--- config.mk ---
export PLATFORM = ihp-sg13g2
export DESIGN_NAME = iq_frame_feeder
export DESIGN_NICKNAME = d
export VERILOG_FILES = /design/src/rtl/iq_frame_pkg.sv /design/src/rtl/iq_frame_feeder.sv
export SDC_FILE = /design/constraint.sdc
export NUM_CORES = 1
export LEC_CHECK = 0
export ABC_AREA = 1
export BUFFER_PORTS_ARGS = -buffer_cell sg13g2_buf_4
export CAP_MARGIN = 20
export CELL_PAD_IN_SITES_DETAIL_PLACEMENT = 0
export CELL_PAD_IN_SITES_GLOBAL_PLACEMENT = 1
export CORE_MARGIN = 20
export CORE_UTILIZATION = 41
export DETAILED_ROUTE_END_ITERATION = 10
export PLACE_DENSITY_LB_ADDON = 0.1
export SETUP_SLACK_MARGIN = 0.05
export SLEW_MARGIN = 20
export SYNTH_ARGS = -nofsm -noshare
export SYNTH_HDL_FRONTEND = slang
export SYNTH_SLANG_ARGS = --single-unit
--- constraint.sdc ---
create_clock -name clk -period 1.8 [get_ports clk]
set_clock_uncertainty 0.15 [all_clocks]
set_input_delay 0.18 -clock clk [delete_from_list [all_inputs] [get_ports clk]]
set_output_delay 0.18 -clock clk [all_outputs]
set_load 0.01 [all_outputs]
--- src/rtl/iq_frame_pkg.sv ---
// Shared types and defaults for the I/Q frame feeder that sits in front of the peak searcher.
package iq_frame_pkg;

    typedef enum logic [1:0] {
        ST_IDLE  = 2'd0,
        ST_RUN   = 2'd1,
        ST_FLUSH = 2'd2,
        ST_GAP   = 2'd3
    } state_t;

    localparam int N_DEF   = 128;
    localparam int DW_DEF  = 32;
    localparam int GAP_DEF = 2;
    localparam int IDX_W   = 9;

endpackage

--- src/rtl/iq_frame_feeder.sv ---
// Frames a valid/ready I/Q stream into N-sample blocks for the peak searcher,
// inserting a readout gap and a searcher clear between frames.
module iq_frame_feeder
    import iq_frame_pkg::*;
#(
    parameter int N       = N_DEF,
    parameter int DW      = DW_DEF,
    parameter int GAP_CYC = GAP_DEF
) (
    input  logic                 clk,
    input  logic                 rstn,
    input  logic                 s_valid,
    output logic                 s_ready,
    input  logic signed [DW-1:0] s_i,
    input  logic signed [DW-1:0] s_q,
    input  logic                 s_last,
    output logic                 data_en,
    output logic signed [DW-1:0] data_i,
    output logic signed [DW-1:0] data_q,
    output logic [IDX_W-1:0]     sample_idx,
    output logic                 frame_end,
    output logic                 search_clr,
    output logic                 err_short,
    output logic                 err_long,
    output logic [15:0]          frame_cnt,
    output logic                 busy
);

    localparam int                GW       = (GAP_CYC > 1) ? $clog2(GAP_CYC) : 1;
    localparam logic [GW-1:0]     GAP_LOAD = GW'(GAP_CYC - 1);
    localparam logic [IDX_W-1:0]  LAST_IDX = IDX_W'(N - 1);

    state_t                r_state;
    logic [IDX_W-1:0]      r_cnt;
    logic [GW-1:0]         r_gap;
    logic                  r_data_en;
    logic signed [DW-1:0]  r_data_i;
    logic signed [DW-1:0]  r_data_q;
    logic [IDX_W-1:0]      r_sample_idx;
    logic                  r_frame_end;
    logic                  r_search_clr;
    logic                  r_err_short;
    logic                  r_err_long;
    logic [15:0]           r_frame_cnt;
    logic                  r_busy;

    logic                  w_acc;
    logic                  w_at_end;

    assign s_ready  = (r_state != ST_GAP);
    assign w_acc    = s_valid && s_ready;
    // r_cnt is 0 whenever the FSM is idle, so it is the index of the next beat in IDLE and RUN.
    assign w_at_end = (r_cnt == LAST_IDX);

    always_ff @(posedge clk or negedge rstn) begin
        if (!rstn) begin
            r_state      <= ST_IDLE;
            r_cnt        <= '0;
            r_gap        <= '0;
            r_data_en    <= 1'b0;
            r_data_i     <= '0;
            r_data_q     <= '0;
            r_sample_idx <= '0;
            r_frame_end  <= 1'b0;
            r_search_clr <= 1'b0;
            r_err_short  <= 1'b0;
            r_err_long   <= 1'b0;
            r_frame_cnt  <= '0;
            r_busy       <= 1'b0;
        end else begin
            r_data_en    <= 1'b0;
            r_frame_end  <= 1'b0;
            r_search_clr <= 1'b0;
            r_err_short  <= 1'b0;
            r_err_long   <= 1'b0;

            case (r_state)
                ST_IDLE, ST_RUN: begin
                    if (w_acc) begin
                        r_data_en    <= 1'b1;
                        r_data_i     <= s_i;
                        r_data_q     <= s_q;
                        r_sample_idx <= r_cnt;
                        r_busy       <= 1'b1;
                        if (w_at_end || s_last) begin
                            r_frame_end <= 1'b1;
                            r_frame_cnt <= r_frame_cnt + 16'd1;
                            r_cnt       <= '0;
                            if (s_last) begin
                                r_err_short <= !w_at_end;
                                r_gap       <= GAP_LOAD;
                                r_state     <= ST_GAP;
                            end else begin
                                r_err_long  <= 1'b1;
                                r_state     <= ST_FLUSH;
                            end
                        end else begin
                            r_cnt   <= r_cnt + IDX_W'(1);
                            r_state <= ST_RUN;
                        end
                    end
                end
                // Overlong frame: swallow beats until the sender finally marks the end.
                ST_FLUSH: begin
                    if (w_acc && s_last) begin
                        r_gap   <= GAP_LOAD;
                        r_state <= ST_GAP;
                    end
                end
                ST_GAP: begin
                    if (r_gap == '0) begin
                        r_state      <= ST_IDLE;
                        r_busy       <= 1'b0;
                        r_search_clr <= 1'b1;
                    end else begin
                        r_gap <= r_gap - GW'(1);
                    end
                end
                default: begin
                    r_state <= ST_IDLE;
                    r_busy  <= 1'b0;
                end
            endcase
        end
    end

    assign data_en    = r_data_en;
    assign data_i     = r_data_i;
    assign data_q     = r_data_q;
    assign sample_idx = r_sample_idx;
    assign frame_end  = r_frame_end;
    assign search_clr = r_search_clr;
    assign err_short  = r_err_short;
    assign err_long   = r_err_long;
    assign frame_cnt  = r_frame_cnt;
    assign busy       = r_busy;

endmodule

==> results.ini, run 1 <==
[clocking]
clk_latency_ns=0.34
numCtsBuffers=17
cts_tree=done
clkSlewWorstSetupHoldPaths_ns=0.04
clockBufferDepth=2
hold_buffers=67
cts.sinks=107
h-tree-depth=4
clockRootBuffer=buf_4
cts_setup_buffers=0
post_cts_resized=0

[routing]
drc=0
highest_layer=Metal4
ant_nets=0
wl_per_cell_um=29.13
dr_wl_metal3_um=7566
drtIter0Drc=115
vias_per_cell=5.184
drt_pass1_iterations=4
vias=3022
route.metal4.wl_um=70
drt-metal2-wl_um=9346
wl_um=16980

[final_layout]
final_cells=583
drive_gt1_frac=0.3345
fill_cells=828
area_growth_syn_to_layout_pct=53.56
diodes=0
layout.nets=648

[sta]
setup_viol=0
drv_fanout=1
setup_tns_ns=0
grt_setup_unrepaired=no
max_freq_mhz=633.0
slew_violations=0
hold_viol_final=0
worst_slew_pin_slew_ns=0.2740
finalCriticalPeriod_ns=1.580
fin_crit_sh=0.8776
slew_headroom=0.8907

[critical_path]
cp.required_ns=1.87
critPathLaunch=r_cnt[5]
worstPathMaxFanout=5
r2r_slack_ns=0.22
r2r_cells=10
startpoint_type=register
reg2reg_from=r_cnt[5]
worstReg2RegEnd=frame_cnt[15]
end_kind=register
critPathCapture=frame_cnt[15]
worstSetupPathType=register to register
arrival_ns=1.65

[floorplanning]
dieWidth_um=176.4
dieArea_sq_um=31110
ioPinCount=164
core-area_sq_um=17970
dieHeight_um=176.4
num_rows=35
initial_utilization=0.4243
tap_cells=0

[synth]
synth_cells=305
synth-seq-cells=107
ys_seq_area_frac=0.6874
yosysMostFrequentCell=dfrbpq_1
synth_fp_nets=373
avgSynthCellArea_sq_um=25.00
yosysWarnings=1
netlist.top_cell.by_area=dfrbpq_1
synthDistinctLibCells=23
synth_ff_type=dfrbpq_1
synth.area.top_cells=dfrbpq_1, mux2_1, nor2_1
yosys.area.top_type_share=0.6874
syn_area_sq_um=7626
synth_commonest_cells=dfrbpq_1, mux2_1, nor2_1

[power_and_ir_drop]
power_density_nw_per_um2=734.7
ir_drop_v=0.005769
p_leak_uw=0.5053

[global_routing]
grt_pass1_wl_um=25320
grt_pass1_vias=3489
grt_overflow=0
antenna_found_initial=0
grt_start_max_net_pins=17
grt_usage=0.07416

[worst_hold_path]
hold_path_class=register to register

[status]
status=finished, violations left
violations=fanout limit

[place]
gp_congestion=0.5540
placedCellCount=493
io_buffers=163
dp_hpwl_um=12870

[job]
maxCapViolations=0

## metrics by stage
stage	util	hold slack [ns]	worst slack [ns]	power, uW	cell area [sq um]
finish	0.6516	0.1359	0.2203	8604	11710
detailed placement	0.5665	0.1245	0.2124	7328	10180
floorplan	-	0.1004	0.4006	5811	7626
CTS	0.6507	0.002960	0.2035	8681	11690
global route	0.6516	0.1485	0.05845	8977	11710
global placement	0.5665	0.1270	0.2238	7308	10180
## cell families (layout without fill, tap and decap cells)
group | Yosys count | count (layout) | synth area share
flip-flops | 107 | 107 | 0.6874
AND/OR/NAND/NOR | 69 | 69 | 0.07994
multiplexers | 67 | 67 | 0.1594
buffers and inverters | 30 | 308 | 0.02379
AO/OA/AOI/OAI | 18 | 18 | 0.02284
XOR/XNOR | 14 | 14 | 0.02665
## power breakdown
part | switching, uW | total [uW] | internal (uW)
Clock | 569 | 1250 | 680
Combinational | 894 | 2470 | 1580
Sequential | 371 | 4890 | 4520
Total | 1830 | 8600 | 6770
## routing by layer
metal / track usage / vias up
Metal4: 0 / 0
Metal3: 0.1160 / 10
Metal1: - / 1668
Metal5: 0 / -
Metal2: 0.1892 / 1344
## how the worst min path moves through the flow
stage	from	end	slack, ns	depth (start not counted)
4_1_cts	rstn	sample_idx[1]	0.003	2
5_1_grt	r_cnt[6]	r_cnt[6]	0.15	2
6_report	r_gap	search_clr	0.14	1
2_1_floorplan	r_gap	search_clr	0.10	1
3_3_place_gp	r_gap	search_clr	0.13	1
3_5_place_dp	r_gap	search_clr	0.12	1
## state kept, by name, indices dropped and copies added (netlist names)
name / flops
busy: 1
data_en: 1
data_i: 32
data_q: 32
err_long: 1
err_short: 1
frame_cnt: 16
frame_end: 1
r_cnt: 9
r_gap: 1
r_state: 2
sample_idx: 9
search_clr: 1
## placed cells by master (no fill, tap or decap), drive strengths merged
cell type	count
xnor2	9
a21o	3
a21oi	11
buf	214
and3	3
nor3	8
mux2	67
nor2b	6
nor4	1
dfrbpq	107
nand4	2
xor2	5
nand3	6
o21ai	4
dlygate4sd3	68
nand2b	1
nor2	24
nand2	18
inv	26
## area by class of cell
class / count / area (sq um) / area share
Timing Repair Buffer: 265 / 3730 / 0.3186
Sequential cell: 107 / 5242 / 0.4476
Clock inverter: 5 / 27.22 / 0.002324
Inverter: 21 / 116.1 / 0.009916
Multi-Input combinational cell: 168 / 2203 / 0.1881
Clock buffer: 17 / 391.9 / 0.03347
## critical path: stages (launching register included)
cell	delay, ns
dfrbpq_1	0.22
nand2_1	0.08
nor2_2	0.06
nand3_1	0.13
nand2_2	0.07
nand3_1	0.17
nor3_2	0.19
nand3_1	0.18
nor3_2	0.11
nor2b_1	0.05
nor2_1	0.04
(Power assumes the default switching activity.)
==> run 2: changes to the inputs <==
--- a/config.mk
+++ b/config.mk
@@ -11,7 +11,7 @@
 export CELL_PAD_IN_SITES_DETAIL_PLACEMENT = 0
 export CELL_PAD_IN_SITES_GLOBAL_PLACEMENT = 1
 export CORE_MARGIN = 20
-export CORE_UTILIZATION = 41
+export CORE_UTILIZATION = 37
 export DETAILED_ROUTE_END_ITERATION = 10
 export PLACE_DENSITY_LB_ADDON = 0.1
 export SETUP_SLACK_MARGIN = 0.05
==> constraint.sdc (replaced) <==
create_clock -name clk -period 1.31 [get_ports clk]
set_clock_uncertainty 0.15 [all_clocks]
set_input_delay 0.131 -clock clk [delete_from_list [all_inputs] [get_ports clk]]
set_output_delay 0.131 -clock clk [all_outputs]
set_load 0.01 [all_outputs]
==> results.ini, run 2 (synthesis gave the netlist of run 1 again) <==
[routing]
drt_pass1_iterations=4
dr_wl_metal3_um=8050
drt-metal2-wl_um=9051
drtIter0Drc=126
drc=0
vias_per_cell=4.994
wl_per_cell_um=26.95
ant_nets=0
vias=3201
wl_um=17280
route.metal4.wl_um=175

[place]
dp_hpwl_um=12970
io_buffers=163
gp_congestion=0.5595

[critical_path]
cpMaxStageDelayCell=dfrbpq_2
timing.critical_path.buf_inv=0
worstSetupPathType=register to register
arrival_ns=1.37
r2r_slack_ns=-0.03
crit_top_cell=nand3_1
worstReg2RegEnd=frame_cnt[15]
crit_chain=nand2_2, nor2b_2, nand3_1, nand2_2, nand3_1, nor3_2, nand3_1, nor3_2, nor2b_1, nor2_1
r2r_cells=10
startpoint_type=register
reg2reg_from=r_cnt[1]
cp.required_ns=1.34
end_kind=register
worstPathMaxFanout=3
path_delay_family=simple AND/OR/NAND/NOR gates
cp_slowest_stage_delay_ns=0.19

[final_layout]
mostFrequentLayoutCell=buf_4
regArea_sq_um=5256
fin_util=0.6374
layout_common_cells=buf_4, dfrbpq_1, buf_1
diodes=0
fill_cells=920
layout.nets=696
drive_gt1_frac=0.3713
multi_input_comb_area_sq_um=2250
area_growth_syn_to_layout_pct=67.21

[clocking]
clockRootBuffer=buf_8
h-tree-depth=4
clk_latency_ns=0.30
clockBufferDepth=2
cts_tree=done
numCtsBuffers=17
cts.sinks=107
clkSlewWorstSetupHoldPaths_ns=0.03

[sta]
fin_ws_ns=-0.03127
max_freq_mhz=745.6
worst_slew_pin_slew_ns=0.2311
slew_headroom=0.9078
slew_violations=0
finalCriticalPeriod_ns=1.341
fin_crit_sh=1.024
holdWs_ns=0.04315
setup_viol=5
grt_setup_unrepaired=yes
hold_viol_final=0
drv_fanout=1

[floorplanning]
num_rows=37
dieWidth_um=183.6
ioPinCount=164
core-area_sq_um=20010
tap_cells=0
initial_utilization=0.3812
dieArea_sq_um=33700
dieHeight_um=183.6

[status]
status=finished, violations left
violations=fanout limit, setup timing

[power_and_ir_drop]
p_leak_uw=0.5925
power_density_nw_per_um2=1039
ir_drop_v=0.01487

[global_routing]
grt_start_max_net_pins=17
grt_pass1_wl_um=26480
grt_overflow=0
grt_pass1_vias=3729
grt_usage=0.06986
antenna_found_initial=0

[worst_hold_path]
hold_path_class=input port to asynchronous set/reset pin

[job]
maxCapViolations=0

run 2: cell count changes in the layout (fill, tap and decap cells not counted), moves of 7 or more:
cell,before,now
buf_16,0,16
buf_2,4,11
dfrbpq_1,107,99
dfrbpq_2,0,8
buf_1,30,68
run 2: worst register-to-register path, stage delays in order, from the launching register on:
cell      delay (ns)
dfrbpq_2        0.19
nand2_2         0.06
nor2b_2         0.06
nand3_1         0.12
nand2_2         0.05
nand3_1         0.13
nor3_2          0.12
nand3_1         0.13
nor3_2          0.10
nor2b_1         0.05
nor2_1          0.05
run 2: repair_timing:
action | in CTS | in global routing
pin swaps | 5 | 3
gates resized for setup | 19 | 25
setup endpoints to repair | 47 | 89
setup buffers | 11 | 4
endpoints found under the hold margin | 66 | 0
hold buffers | 66 | 0
run 2: routing by layer:
metal | vias to the layer above | GRT usage | part of all wire
Metal5 | - | 0 | 0
Metal4 | 0 | 0 | 0.010
Metal3 | 16 | 0.1146 | 0.47
Metal2 | 1405 | 0.1712 | 0.52
Metal1 | 1780 | - | -
run 2: power by group:
part / switching (uW) / internal (uW) / total [uW]
clock: 936 / 1920 / 2860
sequential: 474 / 6230 / 6700
combinational: 1300 / 2380 / 3680
run 2: worst max-delay path by stage:
| stage | from | endpoint | slack (ns) | cells after the start |
|---|---|---|---|---|
| after floorplan | frame_cnt[0] | frame_cnt[15] | -0.07 | 10 |
| after global placement | r_cnt[4] | frame_cnt[15] | -0.07 | 10 |
| after detailed placement | s_valid | data_i[10] | -0.14 | 8 |
| after CTS | r_cnt[4] | frame_cnt[15] | -0.03 | 10 |
| after global routing | r_cnt[4] | frame_cnt[15] | -0.16 | 10 |
| final | r_cnt[1] | frame_cnt[15] | -0.03 | 10 |
run 2: metrics by stage:
step	power [uW]	TNS (ns)	area [sq um]	instances	setup slack, ns
after floorplan	8002	-0.09089	7644	305	-0.06603
after global placement	10180	-0.1852	10520	530	-0.07188
after detailed placement	10210	-3.792	10530	531	-0.1432
after CTS	13330	-0.2521	12620	640	-0.03279
after global routing	13850	-1.002	12750	641	-0.1568
final	13240	-0.07626	12750	641	-0.03127
run 2: final cells by class:
class	count	share of cell area
flip-flops and latches	107	0.4122
repair buffers	313	0.3351
multi-input cells	168	0.1764
clock buffers	27	0.06446
inverters	21	0.009676
clock inverters	5	0.002134
==> run 3: changes to the inputs <==
--- a/config.mk
+++ b/config.mk
@@ -11,7 +11,7 @@
 export CELL_PAD_IN_SITES_DETAIL_PLACEMENT = 0
 export CELL_PAD_IN_SITES_GLOBAL_PLACEMENT = 1
 export CORE_MARGIN = 20
-export CORE_UTILIZATION = 37
+export CORE_UTILIZATION = 41
 export DETAILED_ROUTE_END_ITERATION = 10
 export PLACE_DENSITY_LB_ADDON = 0.1
 export SETUP_SLACK_MARGIN = 0.05
==> constraint.sdc (replaced) <==
create_clock -name clk -period 1.3 [get_ports clk]
set_clock_uncertainty 0.15 [all_clocks]
set_input_delay 0.13 -clock clk [delete_from_list [all_inputs] [get_ports clk]]
set_output_delay 0.13 -clock clk [all_outputs]
set_load 0.01 [all_outputs]
==> results.ini, run 3 (synthesis gave the netlist of run 1 again) <==
[status]
status=finished, violations left
violations=fanout limit, setup timing

[final_layout]
layout.nets=696
regArea_sq_um=5256
drive_gt1_frac=0.3713
fill_cells=769
mostFrequentLayoutCell=buf_4
layout_common_cells=buf_4, dfrbpq_1, buf_1
diodes=0
multi_input_comb_area_sq_um=2257
area_growth_syn_to_layout_pct=62.53

[place]
gp_congestion=0.5575
io_buffers=163
dp_hpwl_um=12830

[global_routing]
grt_usage=0.07556
grt_pass1_vias=3661
grt_start_max_net_pins=17
grt_pass1_wl_um=26240
grt_overflow=0
antenna_found_initial=0

[critical_path]
r2r_slack_ns=-0.08
r2r_cells=9
arrival_ns=1.45
end_kind=register
worstPathMaxFanout=3
worstReg2RegEnd=frame_cnt[13]
cp.required_ns=1.37
reg2reg_from=frame_cnt[1]
worstSetupPathType=register to register
startpoint_type=register

[floorplanning]
initial_utilization=0.4243
tap_cells=0
core-area_sq_um=17970
dieWidth_um=176.4
dieHeight_um=176.4
ioPinCount=164
dieArea_sq_um=31110
num_rows=35

[routing]
wl_um=17400
vias_per_cell=5.031
drc=0
drt_pass1_iterations=4
ant_nets=0
wl_per_cell_um=27.14
drtIter0Drc=88
vias=3225

[sta]
hold_viol_final=0
slew_headroom=0.9093
worst_slew_pin_slew_ns=0.2273
fin_ws_ns=-0.08421
grt_setup_unrepaired=yes
setup_viol=6
max_freq_mhz=722.4
slew_violations=0
finalCriticalPeriod_ns=1.384
fin_crit_sh=1.065
holdWs_ns=0.1368
setup_tns_ns=-0.2643
drv_fanout=1

[job]
maxCapViolations=0

[clocking]
clockRootBuffer=buf_4
clockBufferDepth=2
clk_latency_ns=0.33
numCtsBuffers=17
cts.sinks=107
clkSlewWorstSetupHoldPaths_ns=0.04
cts_tree=done
h-tree-depth=4

[worst_hold_path]
hold_end=search_clr
whs_path_depth=1
hold_path_class=register to register
hp-start=r_gap

[power_and_ir_drop]
p_leak_uw=0.4800
power_density_nw_per_um2=991.7
power.total_uw=12290
ir_drop_v=0.01124

==> run 3: cell types whose count changed in the layout (fill, tap and decap cells not counted) <==
cell and delta:
nor2_1 +1, nor2_2 -1, dlygate4sd3_1 +1, nand2_1 -1, buf_8 +14, nor3_1 -1
nor3_2 +1, nand2_2 +1, buf_4 +1, buf_16 -16
==> run 3: through the flow <==
stage               area, sq um  utilization  std cells  worst slack (ns)
finish                    12390       0.6897        641          -0.08421
global route              12390       0.6897        641           -0.2209
CTS                       12220       0.6799        630          -0.05657
detailed placement        10570       0.5884        527           -0.1230
global placement          10570       0.5880        526          -0.07093
floorplan                  7644            -        305          -0.07603
==> run 3: how the worst max path moves through the flow <==
stage	end	slack, ns	startpoint	cells past startpoint
final	frame_cnt[13]	-0.08	frame_cnt[1]	9
after global routing	frame_cnt[13]	-0.22	r_cnt[1]	9
after CTS	frame_cnt[15]	-0.06	r_cnt[1]	9
after detailed placement	data_i[8]	-0.12	s_valid	8
after global placement	frame_cnt[14]	-0.07	r_cnt[4]	9
after floorplan	frame_cnt[15]	-0.08	frame_cnt[0]	10
==> run 3: critical path: stages, from the launching register on <==
cell and delay, ns:
dfrbpq_2 0.19, nand2_2 0.06, nor2b_2 0.06, nand2_2 0.06, nor2b_2 0.06, nand3_1 0.15, nor3_2 0.17, nand4_1 0.17
buf_1 0.12, xnor2_1 0.08
==> run 3: timing repair <==
item	CTS	global route
endpoints found under the hold margin	71	0
hold buffers	67	0
setup buffers	4	12
pin swaps	4	3
resized for setup	8	20
setup endpoints to repair	24	73
==> run 3: cell type report <==
cell class / instances / share of cell area
Sequential cell: 107 / 0.4241
Timing Repair Buffer: 313 / 0.3442
Multi-Input combinational cell: 168 / 0.1821
Clock buffer: 27 / 0.03748
Inverter: 21 / 0.009955
Clock inverter: 5 / 0.002196
==> run 3: per-layer routing <==
layer | wire (um) | GRT usage
Metal2 | 9785 | 0.1939
Metal3 | 7574 | 0.1173
Metal4 | 37 | 0
Metal5 | 0 | 0
==> run 3: report_power, final <==
group	switching [uW]	internal, uW
Sequential	483	6270
Clock	801	1030
Combinational	1310	2400
